==> config.mk <==
export PLATFORM = ihp-sg13g2
export DESIGN_NAME = fft_out_serializer_flat
export DESIGN_NICKNAME = d
export VERILOG_FILES = /design/src/rtl/fft_pkg.sv /design/src/rtl/fft_out_serializer_if.sv /design/src/rtl/fft_frame_buf.sv /design/src/rtl/fft_out_serializer.sv /design/src/flat_wrapper.sv
export SDC_FILE = /design/constraint.sdc
export NUM_CORES = 1
export LEC_CHECK = 0
export ABC_AREA = 1
export ABC_CLOCK_PERIOD_IN_PS = 1000
export BUFFER_PORTS_ARGS = -buffer_cell sg13g2_buf_2
export CAP_MARGIN = 10
export CORE_AREA = 25 25 269 272
export CTS_CLUSTER_DIAMETER = 120
export DETAILED_ROUTE_END_ITERATION = 6
export DIE_AREA = 0 0 294 297
export PLACE_DENSITY_LB_ADDON = 0.1
export SYNTH_ARGS = -nofsm -noshare
export SYNTH_HDL_FRONTEND = slang
export SYNTH_SLANG_ARGS = --single-unit
==> constraint.sdc <==
create_clock -name clk -period 1 [get_ports clk]
set_clock_uncertainty 0.05 [all_clocks]
set_input_delay 0.1 -clock clk [delete_from_list [all_inputs] [get_ports clk]]
set_output_delay 0.1 -clock clk [all_outputs]
set_load 0.02 [all_outputs]
==> src/rtl/fft_pkg.sv <==
// Shared constants, state encoding and helpers for the FFT output serializer.
// The FFT_OUT_DBUF_EN build option is handled in fft_out_serializer.sv.
package fft_pkg;

  localparam int FRAME_LEN = 8;
  localparam int IDX_W     = 3;

  typedef enum logic {
    IDLE   = 1'b0,
    STREAM = 1'b1
  } state_t;

  function automatic int dw(input int n);
    return 2 ** n;
  endfunction

  // Bins 0 and N/2 of a real-input FFT carry no imaginary part.
  function automatic logic is_real_bin(input int k);
    return (k == 0) || (k == FRAME_LEN / 2);
  endfunction

endpackage

==> src/rtl/fft_out_serializer_if.sv <==
// Frame-in / sample-out bus of the FFT output serializer.
// master is the serializer side, slave is the stage-3 source plus sample sink.
interface fft_out_serializer_if
  import fft_pkg::*;
#(
  parameter int N = 4
);

  logic                in_valid;
  logic                in_ready;
  logic [dw(N)-1:0]    y0, y4;
  logic [dw(N)-1:0]    yr1, yi1, yr2, yi2, yr3, yi3;
  logic [dw(N)-1:0]    yr5, yi5, yr6, yi6, yr7, yi7;

  logic                out_valid;
  logic                out_ready;
  logic [dw(N)-1:0]    out_re;
  logic [dw(N)-1:0]    out_im;
  logic [IDX_W-1:0]    out_idx;
  logic                out_last;

  modport master (
    input  in_valid, y0, y4, yr1, yi1, yr2, yi2, yr3, yi3,
           yr5, yi5, yr6, yi6, yr7, yi7, out_ready,
    output in_ready, out_valid, out_re, out_im, out_idx, out_last
  );

  modport slave (
    output in_valid, y0, y4, yr1, yi1, yr2, yi2, yr3, yi3,
           yr5, yi5, yr6, yi6, yr7, yi7, out_ready,
    input  in_ready, out_valid, out_re, out_im, out_idx, out_last
  );

endinterface

==> src/rtl/fft_frame_buf.sv <==
// One 8-bin frame register bank (14 live words) with load strobe, async clear
// and a bin-indexed read mux that returns zero imag for the real-only bins.
module fft_frame_buf
  import fft_pkg::*;
#(
  parameter int W = 16
) (
  input  logic                          clk,
  input  logic                          clr_n,
  input  logic                          load,
  input  logic [FRAME_LEN-1:0][W-1:0]   re_d,
  input  logic [FRAME_LEN-1:0][W-1:0]   im_d,
  input  logic [IDX_W-1:0]              idx,
  output logic [FRAME_LEN-1:0][W-1:0]   re_q,
  output logic [FRAME_LEN-1:0][W-1:0]   im_q,
  output logic [W-1:0]                  re,
  output logic [W-1:0]                  im
);

  // NOTE: this is a small register bank, not a RAM, so it takes the async
  // clear; a reset mid-stream therefore zeroes out_re/out_im immediately.
  always_ff @(posedge clk or negedge clr_n) begin
    if (!clr_n) begin
      re_q <= '0;
      im_q <= '0;
    end else if (load) begin
      for (int k = 0; k < FRAME_LEN; k++) begin
        re_q[k] <= re_d[k];
        im_q[k] <= is_real_bin(k) ? '0 : im_d[k];
      end
    end
  end

  assign re = re_q[idx];
  assign im = im_q[idx];

endmodule

==> src/rtl/fft_out_serializer.sv <==
// Serializes one parallel 8-point FFT result frame into 8 complex samples, k=0..7.
// Define FFT_OUT_DBUF_EN to add a shadow frame buffer for back-to-back frames.
module fft_out_serializer
  import fft_pkg::*;
#(
  parameter int N = 4
) (
  input logic                  clk,
  input logic                  rst,
  fft_out_serializer_if.master bus
);

  localparam int W = dw(N);

  logic [FRAME_LEN-1:0][W-1:0] in_re, in_im;
  logic [FRAME_LEN-1:0][W-1:0] pri_re_d, pri_im_d, pri_re_all, pri_im_all;
  logic [W-1:0]                pri_re, pri_im;

  state_t           state;
  logic [IDX_W-1:0] idx;
  logic             out_valid_q, out_last_q;
  logic             accept, beat, last_beat, pri_load, next_frame;
  logic             unused_pri;

  assign in_re = {bus.yr7, bus.yr6, bus.yr5, bus.y4, bus.yr3, bus.yr2, bus.yr1, bus.y0};
  assign in_im = {bus.yi7, bus.yi6, bus.yi5, {W{1'b0}}, bus.yi3, bus.yi2, bus.yi1, {W{1'b0}}};

  assign accept    = bus.in_valid && bus.in_ready;
  assign beat      = out_valid_q && bus.out_ready;
  assign last_beat = beat && (idx == IDX_W'(FRAME_LEN - 1));

`ifdef FFT_OUT_DBUF_EN
  logic                        shadow_full, sh_load, swap;
  logic [FRAME_LEN-1:0][W-1:0] sh_re_all, sh_im_all;
  logic [W-1:0]                sh_re_sel, sh_im_sel;
  logic                        unused_sh;

  // A frame arriving mid-stream parks in the shadow bank; one arriving on the
  // final beat can go straight to the primary bank since it frees that edge.
  assign swap       = last_beat && shadow_full;
  assign sh_load    = accept && (state == STREAM) && !last_beat;
  assign pri_load   = (accept && ((state == IDLE) || last_beat)) || swap;
  assign pri_re_d   = swap ? sh_re_all : in_re;
  assign pri_im_d   = swap ? sh_im_all : in_im;
  assign next_frame = swap || accept;
  assign bus.in_ready = rst && !shadow_full;
  assign unused_sh  = ^{sh_re_sel, sh_im_sel};

  always_ff @(posedge clk or negedge rst) begin
    if (!rst) begin
      shadow_full <= 1'b0;
    end else if (sh_load) begin
      shadow_full <= 1'b1;
    end else if (swap) begin
      shadow_full <= 1'b0;
    end
  end

  fft_frame_buf #(.W(W)) u_shadow (
    .clk   (clk),
    .clr_n (rst),
    .load  (sh_load),
    .re_d  (in_re),
    .im_d  (in_im),
    .idx   ('0),
    .re_q  (sh_re_all),
    .im_q  (sh_im_all),
    .re    (sh_re_sel),
    .im    (sh_im_sel)
  );
`else
  assign pri_load   = accept;
  assign pri_re_d   = in_re;
  assign pri_im_d   = in_im;
  assign next_frame = 1'b0;
  assign bus.in_ready = rst && (state == IDLE);
`endif

  fft_frame_buf #(.W(W)) u_primary (
    .clk   (clk),
    .clr_n (rst),
    .load  (pri_load),
    .re_d  (pri_re_d),
    .im_d  (pri_im_d),
    .idx   (idx),
    .re_q  (pri_re_all),
    .im_q  (pri_im_all),
    .re    (pri_re),
    .im    (pri_im)
  );

  assign unused_pri = ^{pri_re_all, pri_im_all};

  // NOTE: all state updates use non-blocking assignments so every register
  // samples pre-edge values, regardless of statement order in this block.
  always_ff @(posedge clk or negedge rst) begin
    if (!rst) begin
      state       <= IDLE;
      idx         <= '0;
      out_valid_q <= 1'b0;
      out_last_q  <= 1'b0;
    end else begin
      unique case (state)
        IDLE: begin
          if (accept) begin
            state       <= STREAM;
            idx         <= '0;
            out_valid_q <= 1'b1;
            out_last_q  <= 1'b0;
          end
        end
        STREAM: begin
          if (last_beat) begin
            idx        <= '0;
            out_last_q <= 1'b0;
            if (!next_frame) begin
              state       <= IDLE;
              out_valid_q <= 1'b0;
            end
          end else if (beat) begin
            idx        <= idx + IDX_W'(1);
            out_last_q <= (idx == IDX_W'(FRAME_LEN - 2));
          end
        end
        default: begin
          state       <= IDLE;
          out_valid_q <= 1'b0;
        end
      endcase
    end
  end

  assign bus.out_valid = out_valid_q;
  assign bus.out_last  = out_last_q;
  assign bus.out_idx   = idx;
  assign bus.out_re    = pri_re;
  assign bus.out_im    = pri_im;

endmodule

==> src/flat_wrapper.sv <==
// flat-port wrapper written by rule: the top's interface ports become plain ports
module fft_out_serializer_flat import fft_pkg::*;
#(
  parameter int N = 4
)
  (clk, rst, bus_in_valid, bus_y0, bus_y4, bus_yr1, bus_yi1, bus_yr2, bus_yi2, bus_yr3, bus_yi3, bus_yr5, bus_yi5, bus_yr6, bus_yi6, bus_yr7, bus_yi7, bus_out_ready, bus_in_ready, bus_out_valid, bus_out_re, bus_out_im, bus_out_idx, bus_out_last);
  fft_out_serializer_if #(.N(N)) bus_i ();
  input logic clk;
  input logic rst;
  input wire logic [$bits(bus_i.in_valid)-1:0] bus_in_valid;
  input wire logic [$bits(bus_i.y0)-1:0] bus_y0;
  input wire logic [$bits(bus_i.y4)-1:0] bus_y4;
  input wire logic [$bits(bus_i.yr1)-1:0] bus_yr1;
  input wire logic [$bits(bus_i.yi1)-1:0] bus_yi1;
  input wire logic [$bits(bus_i.yr2)-1:0] bus_yr2;
  input wire logic [$bits(bus_i.yi2)-1:0] bus_yi2;
  input wire logic [$bits(bus_i.yr3)-1:0] bus_yr3;
  input wire logic [$bits(bus_i.yi3)-1:0] bus_yi3;
  input wire logic [$bits(bus_i.yr5)-1:0] bus_yr5;
  input wire logic [$bits(bus_i.yi5)-1:0] bus_yi5;
  input wire logic [$bits(bus_i.yr6)-1:0] bus_yr6;
  input wire logic [$bits(bus_i.yi6)-1:0] bus_yi6;
  input wire logic [$bits(bus_i.yr7)-1:0] bus_yr7;
  input wire logic [$bits(bus_i.yi7)-1:0] bus_yi7;
  input wire logic [$bits(bus_i.out_ready)-1:0] bus_out_ready;
  output wire logic [$bits(bus_i.in_ready)-1:0] bus_in_ready;
  output wire logic [$bits(bus_i.out_valid)-1:0] bus_out_valid;
  output wire logic [$bits(bus_i.out_re)-1:0] bus_out_re;
  output wire logic [$bits(bus_i.out_im)-1:0] bus_out_im;
  output wire logic [$bits(bus_i.out_idx)-1:0] bus_out_idx;
  output wire logic [$bits(bus_i.out_last)-1:0] bus_out_last;
  assign bus_i.in_valid = bus_in_valid;
  assign bus_i.y0 = bus_y0;
  assign bus_i.y4 = bus_y4;
  assign bus_i.yr1 = bus_yr1;
  assign bus_i.yi1 = bus_yi1;
  assign bus_i.yr2 = bus_yr2;
  assign bus_i.yi2 = bus_yi2;
  assign bus_i.yr3 = bus_yr3;
  assign bus_i.yi3 = bus_yi3;
  assign bus_i.yr5 = bus_yr5;
  assign bus_i.yi5 = bus_yi5;
  assign bus_i.yr6 = bus_yr6;
  assign bus_i.yi6 = bus_yi6;
  assign bus_i.yr7 = bus_yr7;
  assign bus_i.yi7 = bus_yi7;
  assign bus_i.out_ready = bus_out_ready;
  assign bus_in_ready = bus_i.in_ready;
  assign bus_out_valid = bus_i.out_valid;
  assign bus_out_re = bus_i.out_re;
  assign bus_out_im = bus_i.out_im;
  assign bus_out_idx = bus_i.out_idx;
  assign bus_out_last = bus_i.out_last;
  fft_out_serializer #(.N(N)) u_core (.clk(clk), .rst(rst), .bus(bus_i));
endmodule
Yosys cells after proc, flatten, opt, wreduce, memory -nomap -nowiden. Index checks and enable logic that the tools add are counted.

Add/sub/neg operators: 1. Order comparisons: 1. Eq/ne operators: 5. Muxes and demuxes: 18. Bitwise operators: 1. Reductions and logical operators: 6.

Operators with widths (count): binary-select mux 16 bit (select 3 bit) (2); 2-to-1 mux 16 bit (2); 2-to-1 mux 3 bit (3); 2-to-1 mux 1 bit (7); equality test 3 bit (second input constant) (2); case mux 1 bit (2 select lines) (3); case mux 3 bit (2 select lines) (1); logical AND 1 bit (4); less-than comparator 3 x 4 -> 1 bit (second input constant) (1); AND reduction 2 bit (2); adder 3 x 1 -> 3 bit (second input constant) (1); inequality test 3 bit (second input constant) (1); inequality test 2 x 1 -> 1 bit (second input constant) (1); inequality test 2 bit (second input constant) (1); inverter 1 bit (1).

Flip-flop bits (word level): 230. Input port bits: 228. Output and inout bits: 38. Logic and storage cells: 50.

Depth between registers and ports, before layout. Gate-level depths: netlist of the first run.

Word-level depth: 5. Mapped depth: 9. Depth with buffers taken out: 7.

Modules after synthesis. Synthesis of the first run repeated with hierarchy kept, for this count alone.

Cell total of the unflattened synthesis: 1429. Area total of the unflattened synthesis: 21718.1 µm².

By module, submodules not included: fft_frame_buf (instances 1, cells each 1388, area each 21142.9 µm², seq. area each 10973.5 µm²); fft_out_serializer (instances 1, cells each 41, area each 575.2 µm², seq. area each 293.9 µm²).

Worst setup path before layout of the first run. No wires, ideal clock.

Kind: register to output. From: register u_core.idx[0] (netlist: u_core.bus.out_idx[0]). To: output bus_out_im[11]. Arrival time: 911 ps. Data required time: 850 ps. Setup slack: -61 ps. Stages on the path, launching flop included: 8. Path buffers: 2. Path through: dfrbpq_1 buf_16 inv_8 nor2_2 buf_8 a21oi_2 nor2b_1 nor2_1.

Word-level cells in the longest chain between the ends: 2.

Ends and longest elaborated chain: from (decl) (line fft_out_serializer.sv:20) `logic [IDX_W-1:0] idx;`; from (signal assigned) (line fft_out_serializer.sv:121) `idx <= idx + IDX_W'(1);`; binary-select mux 16 bit (select 3 bit) (line fft_frame_buf.sv:35) `assign im = im_q[idx];`; 2-to-1 mux 16 bit (implied by the code) (line fft_frame_buf.sv:35); to (decl) (line flat_wrapper.sv:29) `output wire logic [$bits(bus_i.out_im)-1:0] bus_out_im;`.

No other way between the ends. The select of a mux whose other input is x is not followed.

Worst setup path after layout of the first run.
From: register u_core.idx[0] (netlist: u_core.bus.out_idx[0]). To: output bus_out_im[13].

Same word-level chain as after synthesis.

==> summary.txt, run 1 <==
Status
  • Status: complete, but fails checks
  • Violations in the final reports: negative setup slack

Floorplanning
  • Core Region: 58,900 sq um
  • Boundary Pins: between 200 and 300
  • Overall die area: ~87,000 sq um
  • Initial cell density of the core: 35.1%
  • Die extent in y: between 200 and 300 um
  • Width of the die: between 200 and 300 um
  • Tapcells inserted: 0
  • Number of standard-cell rows in the floorplan: 64

Worst hold path
  • Worst min-delay path category: input port to register
  • Hold Startpoint: bus_in_valid
  • Number of cells traversed by the worst hold path: 5
  • Hold endpoint: u_core.u_primary.im_q[50]

Setup path
  • Beginning of the worst register-to-register path: u_core.bus.out_idx[0]
  • Worst-path fanout max: 8
  • Gate family responsible for the most delay along the worst path: buffers and inverters
  • Cell type with the highest occurrence count on the critical path: buf_8
  • Destination of the worst register-to-register timing path: u_core.bus.out_valid
  • Endpoint kind of the worst setup timing path: primary output
  • Type of the worst setup path: register to primary output
  • Kind of start point of the critical path: register
  • Number of buffer and inverter instances along the worst setup path: 4
  • Slowest-stage cell, CP: dfrbpq_2
  • Required time of the critical path: approximately 0.85 ns
  • Reg2Reg Setup Slack: -0.09 ns
  • Max incr delay on CP: between 0.2 and 0.25 ns
  • Worst-case reg-to-reg path depth: 8
  • Critical path arrival: approximately 1.3 ns
  • Critical path, cell by cell: buf_8 -> nand2_2 -> buf_8 -> buf_16 -> o21ai_1 -> nor2b_1 -> nor2_2 -> buf_8

STA
  • Crit path setup slack, layout: -0.439 ns
  • Hold WS: roughly 0.18 ns
  • Max-fanout violation count: 0
  • Period minus WS final: 1.44 ns
  • Final worst path period share: 144%
  • Actual slew at the worst max-slew pin: between 0.2 and 0.25 ns
  • Final Setup Violations: 87
  • Number of hold violations in the final report: 0
  • Max Transition Viols Final: 0
  • Highest attainable clock frequency: just under 700 MHz
  • Setup repair after global routing missed its margin: true
  • Max_slew headroom: between 90% and 100%

Drt
  • Pre-antenna DRT Iters: 4
  • DRC violations left: 0
  • Initial DRC count: a little over 400
  • Metal3 wire length: 26,200 um
  • Metal4 layer wire length in the routed design: 711 um
  • Number of vias per cell: 5.47
  • Final ANT Viol Nets: 0
  • Avg WL per Cell: 32.7 um
  • Total vias in the final route: 9,369
  • Wirelength, routed: 56,000 um
  • Wire length the detailed router placed on Metal2: just under 30,000 um

Pwr
  • Static Leak: about 2000 nW
  • Largest voltage drop on the vdd net: 0.0330 V
  • Relative contribution of the clock network to total power: 21.6%
  • Switching part of the total power: around 25%
  • Combinational share of power: 36.5%
  • Sequential group share of total power: a little over two fifths
  • P_int: between 20 and 30 mW
  • Cell Pwr Density: ~1200 nW/um^2
  • Net switching power: between 9 and 10 mW

Clock tree
  • CTS Root Buffer Type: buf_8
  • H-tree Lvls: 3
  • Register clock-pin slew on the reported worst setup and hold paths: 0.03 ns
  • Number of clock sinks seen by CTS: 230
  • Maximum number of buffers from clock root to sink: 3
  • Clock Latency Late Sink: 0.30 ns
  • Cts bufs inserted: 38
  • Clock tree from TritonCTS: built

Global routing
  • Pin count of the biggest net entering global routing: 9
  • Total global-route track usage: slightly above 8%
  • Number of global-route vias before repair: 10,500
  • Grt peak-use layer: Metal2
  • Metal2 Use GR: approximately a fifth
  • Wire length of the first global-routing pass: roughly 80,000 um
  • Global Route Metal3 Usage: about 14%
  • Antenna violations before repair: 0
  • Overflow left after global routing: 0
  • GR Util Metal4: less than 1%

Final layout
  • Final std cells w/o fill: approximately 1,700
  • Layout cell share with drive strength beyond 1: 38.3%
  • Share of the core filled with cells: roughly 56%
  • Antenna diode count: 0
  • Synth-to-layout area growth: 59.1%
  • # nets final: 1,938

Yosys
  • Count of distinct cell types in the synthesized netlist: 23
  • Dominant cell type by area after synthesis: dfrbpq_1
  • Flip-flop cell with the highest count after synthesis: dfrbpq_1
  • Synth top area share: ~55%
  • Number of warnings printed during yosys synthesis: 1
  • Mapped Area: roughly 21,000 sq um
  • Most frequent cells after synthesis: dfrbpq_1, mux2_1, nor2_1
  • Post-synthesis cell count: about 1,000
  • Syn Nets: between 1,000 and 1,500
  • Fraction of the yosys area taken by sequential cells: a little over half
  • Most numerous cell in the Yosys netlist: dfrbpq_1
  • Synth top area cells: dfrbpq_1, mux2_1, a21oi_1, nor2_1, buf_16
  • FF+latch count, synth: 230
  • Mean instance size in the synthesized netlist: roughly 20 sq um

Placed design
  • Detail Placement HPWL: 42,800 um
  • Cells after DPL: roughly 1,400
  • PortBufs: about 270
  • Final weighted congestion in routability-driven placement: 0.571

Job
  • Max capacitance violation total: 0
-- cell families (layout without fill, tap and decap cells) --
group	after synthesis	in the layout	synth area share, %
AND/OR/NAND/NOR	349	349	14.0
flip-flops	230	230	54.5
multiplexers	175	175	15.4
AO/OA/AOI/OAI	150	150	6.63
buffers and inverters	125	808	9.51
-- per-layer routing --
metal | up-vias | part of all wire [%]
Metal3 | 92 | 47
Metal4 | 0 | 1.3
Metal1 | 5010 | -
Metal2 | 4267 | 52
Metal5 | - | 0
-- registers in the layout, summed over array words and instances, names as in the netlist --
name	flops
u_core.bus.out_idx	3
u_core.bus.out_last	1
u_core.u_primary.re_q	128
u_core.state	1
u_core.bus.out_valid	1
u_core.u_primary.im_q	96
-- power by group through the flow --
stage	Sequential, mW	Combinational, mW	Clock (mW)
6_report	15.9	13.9	8.20
5_1_grt	16.1	14.9	8.62
4_1_cts	15.9	12.5	8.28
3_5_place_dp	16.0	9.71	0
3_3_place_gp	16.0	9.72	0
2_1_floorplan	15.8	5.69	0
-- stage by stage --
stage / instance area [sq um] / setup TNS, ns / power (mW) / worst slack, ns
2_1_floorplan: 20700 / 0 / 21.5 / 0.0115
3_3_place_gp: 24600 / -13.50 / 25.7 / -0.241
3_5_place_dp: 24600 / -26.90 / 25.7 / -0.519
4_1_cts: 31000 / -15.03 / 36.7 / -0.483
5_1_grt: 32900 / -21.50 / 39.6 / -0.571
6_report: 32900 / -14.28 / 38.0 / -0.439
-- timing repair --
item | in CTS | in global routing
hold endpoints to repair | 225 | 0
setup buffers | 11 | 22
gates resized for setup | 119 | 186
setup endpoints to repair | 76 | 170
pin swaps | 35 | 49
hold buffers | 225 | 0
-- final cells by class --
| cell class | instances | area [sq um] |
|---|---|---|
| timing repair buffer | 711 | 11600 |
| multi-input combinational | 674 | 7990 |
| clock inverter | 1 | 7.26 |
| fill | 3026 | 26000 |
| sequential | 230 | 11300 |
| clock buffer | 41 | 1660 |
| inverter | 55 | 323 |
-- cells in the final DEF (no fill, tap or decap), drive strengths merged --
cell and instances:
a21oi 102, nor3 15, nand3 58, nor2b 42, buf 527, o21ai 47, nand2b 6, nand2 85
dlygate4sd3 225, a21o 1, inv 56, mux2 175, dfrbpq 230, nor2 143
-- worst register-to-register path: cells and delay by family (launching register included) --
family / cells / stage delay [ns]
buf+inv: 3 / 0.30
compound gates: 1 / 0.12
flops: 1 / 0.22
simple gates: 4 / 0.30
-- how the worst max path moves through the flow --
stage	from	to	slack, ns	depth (start not counted)
after detailed placement	rst	u_core.u_primary.im_q[104]	-0.52	10
after global placement	u_core.bus.out_idx[1]	bus_out_re[12]	-0.24	8
after global routing	u_core.bus.out_idx[0]	bus_out_im[15]	-0.57	7
after CTS	u_core.bus.out_idx[0]	bus_out_re[12]	-0.48	9
after floorplan	u_core.bus.out_idx[1]	bus_out_im[13]	0.01	8
final	u_core.bus.out_idx[0]	bus_out_im[13]	-0.44	8
No activity file was read; power rests on OpenSTA's default activity.
==> run 2, diff against run 1 <==
--- a/config.mk
+++ b/config.mk
@@ -5,15 +5,16 @@
 export SDC_FILE = /design/constraint.sdc
 export NUM_CORES = 1
 export LEC_CHECK = 0
-export ABC_AREA = 1
+export ABC_AREA = 0
 export ABC_CLOCK_PERIOD_IN_PS = 1000
 export BUFFER_PORTS_ARGS = -buffer_cell sg13g2_buf_2
 export CAP_MARGIN = 10
-export CORE_AREA = 25 25 269 272
+export CORE_AREA = 25 25 264 267
 export CTS_CLUSTER_DIAMETER = 120
 export DETAILED_ROUTE_END_ITERATION = 6
-export DIE_AREA = 0 0 294 297
+export DIE_AREA = 0 0 289 292
 export PLACE_DENSITY_LB_ADDON = 0.1
+export SLEW_MARGIN = 20
 export SYNTH_ARGS = -nofsm -noshare
 export SYNTH_HDL_FRONTEND = slang
 export SYNTH_SLANG_ARGS = --single-unit
==> run 2 against run 1 <==
Compared with the run above:
- the flow still finishes with violations (negative setup slack)
- synthesized area shrank 4.8%
- first-iteration DRC count shrank 29%
- critical path depth shrank 2
- global-route usage shrank 0.81 points
- via count shrank 19%
- wire length shrank 11%
- total power grew 14%
- worst hold slack lost 0.14 ns
- cell area shrank 10%
- register-to-register slack gained 0.04 ns
==> summary.txt, run 2 <==
Floorplanning
  • Boundary Pins: 266
  • Initial cell density of the core: roughly 35%
  • Number of standard-cell rows in the floorplan: 63
  • Die extent in y: just under 300 um
  • Tapcells inserted: 0
  • Core Region: 56,800 sq um
  • Width of the die: 289 um
  • Overall die area: 84,400 sq um

Drt
  • Final ANT Viol Nets: 0
  • Initial DRC count: 287
  • DRC violations left: 0
  • Metal4 layer wire length in the routed design: between 400 and 500 um
  • Total vias in the final route: ~7,600
  • Pre-antenna DRT Iters: 4
  • Avg WL per Cell: ~38 um
  • Wire length the detailed router placed on Metal2: between 20,000 and 30,000 um
  • Metal3 wire length: ~23,000 um
  • Number of vias per cell: just under 6
  • Wirelength, routed: about 50,000 um

Final layout
  • Antenna diode count: 0
  • Synth-to-layout area growth: 50.2%
  • Filler cells: between 2,000 and 3,000
  • # nets final: 1,534
  • Final Cell Area: between 20,000 and 30,000 sq um
  • Top library cells by usage in the layout, fill and taps aside: buf_2, mux2_1, dfrbpq_1
  • Most frequent standard cell in the layout excluding fill and tap cells: buf_2
  • Share of the core filled with cells: roughly 52%
  • Largest register FFs: 128
  • Layout cell share with drive strength beyond 1: around 34%
  • Final std cells w/o fill: roughly 1,300
  • Largest Register: u_core.u_primary.re_q

STA
  • Final Setup Violations: 36
  • Max Transition Viols Final: 0
  • Crit path setup slack, layout: -0.457 ns
  • Actual slew at the worst max-slew pin: 0.263 ns
  • Final worst path period share: 146%
  • Number of hold violations in the final report: 0
  • Hold WS: between 0.04 and 0.05 ns
  • Setup repair after global routing missed its margin: true
  • Max_slew headroom: between 80 and 90%
  • Max-fanout violation count: 0
  • Period minus WS final: about 1.5 ns
  • Highest attainable clock frequency: approximately 700 MHz

Setup path
  • Worst-case reg-to-reg path depth: 5
  • Type of the worst setup path: register to primary output
  • Worst-path fanout max: 8
  • Required time of the critical path: 0.85 ns
  • Kind of start point of the critical path: register
  • Beginning of the worst register-to-register path: u_core.bus.out_idx[1]
  • Destination of the worst register-to-register timing path: u_core.bus.out_valid
  • Critical path arrival: around 1.3 ns
  • Endpoint kind of the worst setup timing path: primary output
  • Reg2Reg Setup Slack: -0.05 ns

Worst hold path
  • Worst min-delay path category: input port to register
  • Hold endpoint: u_core.bus.out_last
  • Number of cells traversed by the worst hold path: 3
  • Hold Startpoint: bus_out_ready

Yosys
  • Dominant cell type by area after synthesis: dfrbpq_1
  • Syn Nets: just under 900
  • Synth top area cells: dfrbpq_1, mux2_1, mux4_1, buf_16, buf_8
  • Post-synthesis cell count: 659
  • Fraction of the yosys area taken by sequential cells: ~57%
  • Mapped Area: 19,700 sq um
  • Number of warnings printed during yosys synthesis: 1
  • Mean instance size in the synthesized netlist: 29.9 sq um
  • Most numerous cell in the Yosys netlist: mux2_1
  • Synth top area share: 57.3%
  • Flip-flop cell with the highest count after synthesis: dfrbpq_1
  • Count of distinct cell types in the synthesized netlist: 23
  • FF+latch count, synth: 230
  • Most frequent cells after synthesis: mux2_1, dfrbpq_1, mux4_1

Pwr
  • Sequential group share of total power: roughly 47%
  • Net switching power: around 10 mW
  • Cell Pwr Density: roughly 1500 nW/um^2
  • Static Leak: around 2000 nW
  • Relative contribution of the clock network to total power: a little under a fifth
  • Switching part of the total power: between 20 and 25%
  • Largest voltage drop on the vdd net: a little over 0.05 V
  • Combinational share of power: 34.4%
  • P_int: around 33 mW

Global routing
  • Overflow left after global routing: 0
  • Wire length of the first global-routing pass: just under 70,000 um
  • Antenna violations before repair: 0
  • Pin count of the biggest net entering global routing: 9
  • Number of global-route vias before repair: around 8,600
  • Total global-route track usage: about 7.4%

Status
  • Violations in the final reports: negative setup slack
  • Status: complete, but fails checks

Clock tree
  • Number of clock sinks seen by CTS: 230
  • Cts bufs inserted: 38
  • CTS Root Buffer Type: buf_8
  • Clock tree from TritonCTS: built
  • Maximum number of buffers from clock root to sink: 3
  • Register clock-pin slew on the reported worst setup and hold paths: approximately 0.02 ns
  • Clock Latency Late Sink: ~0.29 ns
  • H-tree Lvls: 3

Placed design
  • Cells after DPL: between 1,000 and 1,500
  • Final weighted congestion in routability-driven placement: approximately 0.55
  • Detail Placement HPWL: 38,700 um
  • Worst setup timing slack at the placement stage: -0.193 ns
  • PortBufs: between 200 and 300
  • Post-Place Cell Area: between 20,000 and 25,000 sq um

Job
  • Max capacitance violation total: 0
## run 2: changes by cell type after synthesis, sizes merged, moves of 42 or more
| cell | change |
|---|---|
| a21oi | -86 |
| inv | -53 |
| mux2 | +98 |
| nand2 | -84 |
| nand3 | -53 |
| nor2 | -143 |
| o21ai | -42 |
## run 2: what timing repair did
| action | in CTS | in global routing |
|---|---|---|
| gates cloned | 0 | 0 |
| pin swaps | 5 | 17 |
| resized for setup | 20 | 73 |
| setup buffers | 3 | 12 |
| hold buffers | 215 | 10 |
| setup endpoints to repair | 52 | 182 |
| endpoints found under the hold margin | 225 | 10 |
## run 2: cells by family (layout without fill, tap and decap cells)
family,Yosys count,count (layout),share of synthesized area [%]
flip-flops,230,230,57.3
AND/OR/NAND/NOR,15,15,0.756
multiplexers,305,305,31.4
AO/OA/AOI/OAI,55,55,3.15
buffers and inverters,54,703,7.47
## run 2: per-stage QoR
step	setup TNS (ns)	total power [mW]
5_1_grt	-17.92	45.2
2_1_floorplan	0	28.5
4_1_cts	-15.37	42.4
6_report	-13.27	43.3
3_5_place_dp	-14.23	33.4
3_3_place_gp	-17.42	33.5
## run 2: worst max path at each step
stage | from | endpoint | slack (ns) | cells past startpoint
after floorplan | u_core.bus.out_idx[0] | bus_out_im[0] | 0.03 | 5
after global placement | u_core.bus.out_idx[0] | bus_out_im[5] | -0.18 | 6
after detailed placement | u_core.bus.out_idx[0] | bus_out_im[5] | -0.19 | 6
after CTS | u_core.bus.out_idx[0] | bus_out_re[6] | -0.50 | 5
after global routing | u_core.bus.out_idx[0] | bus_out_im[11] | -0.59 | 6
final | u_core.bus.out_idx[0] | bus_out_im[5] | -0.46 | 6
## run 2: power by group through the flow
stage,Combinational (mW),Sequential [mW],Clock (mW)
finish,14.9,20.3,8.07
global route,15.9,20.8,8.51
floorplan,8.66,19.8,0
CTS,13.9,20.4,8.16
detailed placement,12.9,20.5,0
global placement,12.9,20.6,0
## run 2: layout make-up
| type | count | area (sq um) | share of cell area [%] |
|---|---|---|---|
| Sequential cell | 230 | 11300 | 38.1 |
| Timing Repair Buffer | 659 | 9570 | 32.4 |
| Multi-Input combinational cell | 375 | 7040 | 23.8 |
| Clock buffer | 41 | 1660 | 5.63 |
| Inverter | 2 | 10.9 | 0.0368 |
| Clock inverter | 1 | 7.26 | 0.0246 |
## run 2: layer usage
metal	up-vias	part of all wire (%)	track usage [%]
Metal3	48	46	12.4
Metal1	4030	-	-
Metal2	3474	53	17.9
Metal5	-	0	0
Metal4	0	0.92	0.0455
## run 2: worst max-delay path, cell delays in order (launching register included)
cell      delay (ns)
dfrbpq_2        0.25
buf_8           0.12
mux2_1          0.18
a22oi_1         0.17
buf_2           0.14
a21oi_2         0.07
buf_8           0.09
